<file path="src/rtl/booth_controller.sv">
// Sequencing FSM for a radix-2 Booth multiplier.
// It drives load, clear, add, subtract and shift strobes to the multiplier
// datapath, counts WIDTH iterations, and pulses done for one cycle at the end.
// Every output is a flop loaded from a decode of the next state. This keeps the
// outputs Moore-style: there is no combinational path from start, q0 or qm1 to
// any output pin.
module booth_controller #(
  parameter int WIDTH = 6,
  parameter int CNT_W = 3
) (
  input  logic             clk,
  input  logic             rst,       // asynchronous, active-low
  input  logic             start,
  input  logic             q0,
  input  logic             qm1,
  output logic             ld_m,
  output logic             ld_q,
  output logic             clr_acc,
  output logic             add_en,
  output logic             sub_en,
  output logic             shift_en,
  output logic             busy,
  output logic             done,
  output logic [CNT_W-1:0] count
);

  typedef enum logic [2:0] {
    S_IDLE  = 3'd0,
    S_INIT  = 3'd1,
    S_CHECK = 3'd2,
    S_ARITH = 3'd3,
    S_SHIFT = 3'd4,
    S_DONE  = 3'd5
  } state_t;

  typedef enum logic [1:0] {
    OP_NONE = 2'd0,
    OP_ADD  = 2'd1,
    OP_SUB  = 2'd2
  } op_t;

  localparam logic [CNT_W-1:0] CNT_INIT = CNT_W'(WIDTH);
  localparam logic [CNT_W-1:0] CNT_ONE  = CNT_W'(1);

  state_t           state_q, state_d;
  op_t              op_q, op_d;
  logic [CNT_W-1:0] count_q, count_d;

  logic ld_m_q, ld_m_d;
  logic ld_q_q, ld_q_d;
  logic clr_acc_q, clr_acc_d;
  logic add_en_q, add_en_d;
  logic sub_en_q, sub_en_d;
  logic shift_en_q, shift_en_d;
  logic busy_q, busy_d;
  logic done_q, done_d;

  // Next-state, Booth-op and iteration-count logic.
  always_comb begin
    state_d = state_q;
    op_d    = op_q;
    count_d = count_q;
    unique case (state_q)
      S_IDLE: begin
        if (start) state_d = S_INIT;
      end
      S_INIT: begin
        count_d = CNT_INIT;
        op_d    = OP_NONE;
        state_d = S_CHECK;
      end
      S_CHECK: begin
        // The Booth pair {Q[0], Q[-1]} is sampled only here.
        unique case ({q0, qm1})
          2'b01:   op_d = OP_ADD;
          2'b10:   op_d = OP_SUB;
          default: op_d = OP_NONE;
        endcase
        state_d = (op_d == OP_NONE) ? S_SHIFT : S_ARITH;
      end
      S_ARITH: begin
        state_d = S_SHIFT;
      end
      S_SHIFT: begin
        // Saturate at zero. Treating count <= 1 as the last pass means a
        // corrupted count cannot hold the FSM in a loop forever.
        if (count_q != '0) count_d = count_q - CNT_ONE;
        state_d = (count_q <= CNT_ONE) ? S_DONE : S_CHECK;
      end
      S_DONE: begin
        count_d = '0;
        op_d    = OP_NONE;
        state_d = S_IDLE;
      end
      default: begin
        count_d = '0;
        op_d    = OP_NONE;
        state_d = S_IDLE;
      end
    endcase
  end

  // Decode the strobes from the next state, so the flopped strobes line up with state_q.
  always_comb begin
    ld_m_d     = (state_d == S_INIT);
    ld_q_d     = (state_d == S_INIT);
    clr_acc_d  = (state_d == S_INIT);
    add_en_d   = (state_d == S_ARITH) && (op_d == OP_ADD);
    sub_en_d   = (state_d == S_ARITH) && (op_d == OP_SUB);
    shift_en_d = (state_d == S_SHIFT);
    busy_d     = (state_d == S_INIT) || (state_d == S_CHECK) ||
                 (state_d == S_ARITH) || (state_d == S_SHIFT);
    done_d     = (state_d == S_DONE);
  end

  // State, op, count and output registers. Reset clears everything at once.
  always_ff @(posedge clk or negedge rst) begin
    if (!rst) begin
      state_q    <= S_IDLE;
      op_q       <= OP_NONE;
      count_q    <= '0;
      ld_m_q     <= 1'b0;
      ld_q_q     <= 1'b0;
      clr_acc_q  <= 1'b0;
      add_en_q   <= 1'b0;
      sub_en_q   <= 1'b0;
      shift_en_q <= 1'b0;
      busy_q     <= 1'b0;
      done_q     <= 1'b0;
    end else begin
      state_q    <= state_d;
      op_q       <= op_d;
      count_q    <= count_d;
      ld_m_q     <= ld_m_d;
      ld_q_q     <= ld_q_d;
      clr_acc_q  <= clr_acc_d;
      add_en_q   <= add_en_d;
      sub_en_q   <= sub_en_d;
      shift_en_q <= shift_en_d;
      busy_q     <= busy_d;
      done_q     <= done_d;
    end
  end

  assign ld_m     = ld_m_q;
  assign ld_q     = ld_q_q;
  assign clr_acc  = clr_acc_q;
  assign add_en   = add_en_q;
  assign sub_en   = sub_en_q;
  assign shift_en = shift_en_q;
  assign busy     = busy_q;
  assign done     = done_q;
  assign count    = count_q;

endmodule

</file>
<file path="config.mk">
export PLATFORM = asap7
export DESIGN_NAME = booth_controller
export DESIGN_NICKNAME = d
export VERILOG_FILES = /design/src/rtl/booth_controller.sv
export SDC_FILE = /design/constraint.sdc
export NUM_CORES = 1
export LEC_CHECK = 0
export BUFFER_PORTS_ARGS = -buffer_cell BUFx4_ASAP7_75t_R
export CAP_MARGIN = 20
export CORE_UTILIZATION = 54
export CORNER = WC
export CTS_BUF_LIST = BUFx4_ASAP7_75t_R
export DETAILED_ROUTE_END_ITERATION = 8
export HOLD_SLACK_MARGIN = 5.0
export PLACE_DENSITY = 0.8
export SKIP_CTS_REPAIR_TIMING = 1
export SLEW_MARGIN = 40
export SYNTH_ARGS = -nofsm -noshare
export SYNTH_HDL_FRONTEND = slang
export SYNTH_SLANG_ARGS = --single-unit
</file>
<file path="constraint.sdc">
# times in ps, capacitances in fF
create_clock -name clk -period 330 [get_ports clk]
set_clock_uncertainty 10 [all_clocks]
set_input_delay 66 -clock clk [delete_from_list [all_inputs] [get_ports clk]]
set_output_delay 66 -clock clk [all_outputs]
set_load 1 [all_outputs]
</file>
==> flow_summary.ini, run 1 <==
[finish]
nNetsFinal = 96
nFillCells = 74
diodes = 0
final_cell_mix = 17 x BUFx4, 12 x DFFASRHQNx1, 12 x TIEHIx1, 10 x INVx1, 7 x AO21x1
layout_commonest_cell = BUFx4
area_delta_synth_final_pct = 35.4
multiInputGateArea_um2 = 3.12
drive_gt1_share_pct = 38.2
stdcell_area_um2 = 11.9
seq_area_um2 = 4.55

[floorplanning]
initial_core_util_pct = 58.0
dieArea_um2 = 36.3
coreArea_um2 = 15.1
ios = 16
die_w_um = 6.03
num_rows = 14
die_y_um = 6.03

[route]
wire_per_inst_um = 1.16
drt-initial-drc-count = 11
vias = 583
drc = 0
viasPerCell = 4.98
wl_um = 136
postRouteAntennaNets = 0
drtPass1Iterations = 3

[worst_setup_path]
cp_max_fo = 6
rr_worst_depth = 4
r2r_end = state_q[0]$_DFF_PN0_
reg2reg_setup_slack_ps = 15
crit_required_ps = 254
cp_data_arrival_time_ps = 251
worst_setup_path_start_kind = register
crit_type = register to output port
crit_path_end_kind = output port
reg2reg_from = count[1]$_DFFE_PN0P_
cp-startpoint = count[1]$_DFFE_PN0P_

[sta]
worst_pin_slew_ps = 114
max_freq_mhz = 3050
setup_violations = 0
timing.hold.ws_ps = 13.6
period_share_pct = 99.2
period_needed_ps = 327
fin_ws_ps = 2.55
final_hold_viol_count = 0
rsz0062_at_grt = yes
relSlewSlack_pct = 64.4
final_max_slew_viol_count = 0

[clock_network]
cts_tree = built
clkSinkCount = 12
clk_pin_slew_ps = 23
htree_num_levels = 1
numCtsBuffers = 3
cts_root_buffer = BUFx4
clk_latency_ps = 67
cts_buffer_depth = 2

[power]
pwr-share-comb_pct = 50.3
swShare_pct = 35.0
p_sw_mw = 0.0567
internal_power_mw = 0.105
ir_worst_vdd_mv = 4.26
p_per_area_nw_per_um2 = 13600
leakage_nw = 121
pwr-share-seq_pct = 35.8
pwr-share-clk_pct = 13.8

[global_routing]
grt-ovfl-total = 0
grtUsageTotal_pct = 5.45
grt_pass1_vias = 582
grt_max_degree = 13
grt_pass1_wl_um = 245

[synthesis]
synth-seq-cells = 12
ys_seq_area_share_pct = 51.9
synthXorXnorAreaFrac_pct = 2.00
synth_area_leaders = DFFASRHQNx1 52%, AO21x1 7.0%, INVx1 5.0%
yosysWarnings = 1
synth-compound-area-share_pct = 12.1
synthesis.area_um2 = 8.76
yosys.area_share.adder_pct = 0
synthSimpleGateAreaFrac_pct = 21.5
postSynthAreaPerCell_um2 = 0.149
syn_inst = 59
synth_cell_types = 19
synth_comb_area_leader = simple AND/OR/NAND/NOR gates
synth_top_area_share_pct = 51.9
synth_top_area_cell = DFFASRHQNx1

[job]
drv_cap = 0

[status]
status = finished, final reports clean

[worst_hold_path]
hp-class = input pin to asynchronous set/reset pin

[placement]
dpl_cell_area_um2 = 11.3
gp_congestion = 0.499
portBuffers = 15
place_ws_ps = 28.8
post-dp-hpwl_um = 109
[Yosys cell counts]
library cell / instances
OR2x2: 4
AND5x2: 1
AO21x1: 7
AND3x1: 3
INVx1: 10
TIEHIx1: 1
BUFx2: 2
BUFx6f: 2
DFFASRHQNx1: 12
AND2x2: 1
OA21x2: 1
AND3x4: 1
OAI21x1: 3
XOR2x1: 1
NAND2x1: 3
AND4x1: 2
INVx2: 3
OR4x1: 1
AND5x1: 1
[layer usage]
layer	vias up	share of wire, %	global-route usage (%)	routed length, um
M5	0	3.7	3.19	5
M4	8	11	1.79	15
M7	-	0	0	0
M3	37	51	11.2	69
M1	232	-	-	-
M6	0	0	0	0
M2	306	33	10.6	45
[worst max-delay path, cell delays in order, from the launching register on]
cell	delay, ps
DFFASRHQNx1	124
INVx2	30
BUFx6f	30
[how the worst max path moves through the flow]
stage                                end  slack, ps
global placement    state_q[0]$_DFF_PN0_         32
detailed placement  state_q[0]$_DFF_PN0_         29
floorplan           state_q[0]$_DFF_PN0_         26
CTS                             count[1]         -6
global route                    count[1]         -5
finish                          count[1]          3
[through the flow]
stage	total power, mW	utilization, %	setup TNS (ps)	cells
after floorplan	0.117	-	0	70
after global placement	0.135	74.8	0	111
after detailed placement	0.136	74.8	0	111
after CTS	0.159	76.8	-10.6	114
after global routing	0.169	78.6	-4.86	117
final	0.162	78.6	0	117
[state kept, by name (all words and copies together) (netlist names)]
signal and flops:
shift_en 1, clr_acc 1, state_q 3, count 3, done 1, sub_en 1, busy 1, add_en 1
[power groups by stage]
| stage | logic [mW] | clock network [mW] | registers, mW |
|---|---|---|---|
| 5_1_grt | 0.0860 | 0.0239 | 0.0588 |
| 2_1_floorplan | 0.0595 | 0 | 0.0577 |
| 3_5_place_dp | 0.0760 | 0 | 0.0600 |
| 3_3_place_gp | 0.0754 | 0 | 0.0597 |
| 4_1_cts | 0.0764 | 0.0227 | 0.0595 |
| 6_report | 0.0816 | 0.0224 | 0.0580 |
[area by class of cell]
class | count | area share, %
tap | 28 | 6.88
multi-input combinational | 29 | 26.3
sequential | 12 | 38.3
tie | 12 | 4.42
timing repair buffer | 20 | 16.3
clock buffer | 3 | 2.58
inverter | 13 | 5.16
[kinds of logic (layout without fill, tap and decap cells)]
kind of cell	Yosys count	after routing
other cells	1	12
xor+xnor	1	1
flops	12	12
buf+inv	17	36
compound gates	11	11
simple gates	17	17
No activity file was read; power rests on OpenSTA's default activity.
==> inputs of run 2 (changes only) <==
--- a/config.mk
+++ b/config.mk
@@ -5,9 +5,10 @@
 export SDC_FILE = /design/constraint.sdc
 export NUM_CORES = 1
 export LEC_CHECK = 0
+export ABC_AREA = 1
 export BUFFER_PORTS_ARGS = -buffer_cell BUFx4_ASAP7_75t_R
 export CAP_MARGIN = 20
-export CORE_UTILIZATION = 54
+export CORE_UTILIZATION = 56
 export CORNER = WC
 export CTS_BUF_LIST = BUFx4_ASAP7_75t_R
 export DETAILED_ROUTE_END_ITERATION = 8
==> run 2 against run 1 <==
Count of clock-buffer cells in the layout did not move. Area after synthesis rose by 24%. First-iteration DRC count rose by 27%. Core utilization fell by 3.3 points. Sequential share of layout area fell by 6.3 points. Critical path depth rose by 1. Sequential power fell by 12%. Non-clock buffer count rose by 3. Maximum frequency rose by 0.39%. Power rose by 23%. Final area rose by 20%.
==> flow_summary.ini, run 2 <==
[synthesis]
synth_top_area_cell = DFFASRHQNx1
synth.most_common_cell = INVx1
synthesis.area_um2 = 10.8
syn_inst = 75
netlist_top_cells_count = 18 x INVx1, 12 x DFFASRHQNx1, 5 x NOR2x2, 5 x OAI21x1
synth_cell_types = 24
synth-seq-cells = 12
yosysWarnings = 1
postSynthAreaPerCell_um2 = 0.145
async_reset_ff_share_pct = 100
ys_seq_area_share_pct = 41.9
synth_top_area_share_pct = 41.9
ys.flop_type = DFFASRHQNx1
synth_area_leaders = DFFASRHQNx1 42%, INVx1 7.3%, NOR2x2 6.7%

[floorplanning]
coreArea_um2 = 18.9
die_w_um = 6.40
num_rows = 16
ios = 16
dieArea_um2 = 41.0
die_y_um = 6.40
initial_core_util_pct = 57.4

[worst_setup_path]
slowest_delay_ps = 95
crit_type = register to output port
cp_max_fo = 3
cp_slowest_cell = DFFASRHQNx1
cp_data_arrival_time_ps = 250
worst_setup_path_start_kind = register
path_cells = BUFx3 > INVx2 > BUFx4
crit_required_ps = 254
crit_path_end_kind = output port

[route]
wl_m2_um = 55
postRouteAntennaNets = 0
viasPerCell = 5.16
drtPass1Iterations = 2
m3_length_um = 84
wl_um = 161
wire_per_inst_um = 1.15
detailroute.wirelength.m4_um = 14
vias = 722
drc = 0
drt-initial-drc-count = 14

[global_routing]
grt_use_m4_pct = 1.73
grt_pass1_wl_um = 276
m2_usage_pct = 11.0
use_m3_pct = 10.3
grt_max_degree = 13
globalRoute.busiestLayer = M2
grt_pass1_vias = 680
grt-ovfl-total = 0
grtUsageTotal_pct = 5.29

[finish]
area_delta_synth_final_pct = 31.0
nNetsFinal = 114
reg_top3 = count (3), state_q (3)
fin_cells = 140
drive_gt1_share_pct = 43.5
final_cell_mix = 17 x BUFx4, 16 x INVx1, 12 x DFFASRHQNx1, 12 x TIEHIx1
layout_commonest_cell = BUFx4
diodes = 0

[sta]
final_hold_viol_count = 0
setup_violations = 0
worst_pin_slew_ps = 93.6
period_share_pct = 98.8
final_max_slew_viol_count = 0
period_needed_ps = 326
fin_ws_ps = 3.81
max_freq_mhz = 3070
fin_tns_setup_ps = 0
relSlewSlack_pct = 70.8

[clock_network]
clkSinkCount = 12
clk_latency_ps = 69
numCtsBuffers = 3
cts_tree = built
cts_root_buffer = BUFx4
htree_num_levels = 1
cts_buffer_depth = 2
clk_pin_slew_ps = 26

[power]
ir_worst_vdd_mv = 5.07
leakage_nw = 154
total_power_mw = 0.200
p_per_area_nw_per_um2 = 14100

[job]
drv_cap = 0

[placement]
post-dp-hpwl_um = 129
gp_congestion = 0.475
post-place-cells = 133
place_ws_ps = 0.0242
portBuffers = 15

[worst_hold_path]
hp-class = input pin to asynchronous set/reset pin

[status]
status = finished, final reports clean
## run 2: changes by cell type after synthesis, moves of 2 or more
cell | before | now
AND2x2 | 1 | 3
AND3x1 | 3 | 0
AO21x1 | 7 | 2
INVx1 | 10 | 18
NAND2x2 | 0 | 2
NAND3x1 | 0 | 3
NOR2x1 | 0 | 2
NOR2x2 | 0 | 5
OA211x2 | 0 | 2
OAI21x1 | 3 | 5
OR2x2 | 4 | 0
XOR2x2 | 0 | 2
## run 2: per-stage QoR
stage,hold slack [ps],utilization [%],instance area [um2]
2_1_floorplan,27.8,-,11.3
3_3_place_gp,64.3,71.7,13.5
3_5_place_dp,65.0,71.7,13.5
4_1_cts,-11.4,73.6,13.9
5_1_grt,11.2,75.2,14.2
6_report,10.8,75.2,14.2
## run 2: layout make-up
cell class / instances / area (um2)
fillers: 87 / 4.68
multi-input cells: 36 / 4.55
well taps: 32 / 0.933
tie cells: 12 / 0.525
clock inverters: 1 / 0.0583
clock buffers: 3 / 0.306
inverters: 21 / 1.04
flip-flops and latches: 12 / 4.55
repair buffers: 23 / 2.26
## run 2: path summary, 6_finish.rpt
kind	start	endpoint	slack, ps	cells after the start
max	count[0]$_DFFE_PN0P_	count[0]	4	3
min	rst	count[2]$_DFFE_PN0P_	11	2
max reg2reg	count[0]$_DFFE_PN0P_	count[1]$_DFFE_PN0P_	14	6
min reg2reg	state_q[0]$_DFF_PN0_	sub_en$_DFF_PN0_	129	2
max in group asynchronous	rst	count[0]$_DFFE_PN0P_	281	2
min in group clk	q0	add_en$_DFF_PN0_	15	2
## run 2: layer usage
metal	vias up	part of all wire, %
M1	270	-
M2	399	34
M3	42	52
M4	11	8.7
M5	0	4.3
M6	0	0
M7	-	0
## run 2: kinds of logic after synthesis
logic type,count (synthesis),synth area share [%]
other,1,0.403
buffers and inverters,26,15.7
XOR/XNOR,3,4.57
AND/OR/NAND/NOR,23,27.2
flip-flops,12,41.9
AO/OA/AOI/OAI,10,10.2
## run 2: worst max-delay path, delay by kind of cell (launching register included)
family | cells | cell delay, ps
flops | 1 | 95
buf+inv | 3 | 85
## run 2: report_power, final
| part | leakage, nW | internal [mW] | switching, mW |
|---|---|---|---|
| Sequential | 24.8 | 0.0446 | 0.00646 |
| Clock | 5.66 | 0.0134 | 0.0116 |
| Combinational | 123 | 0.0595 | 0.0642 |
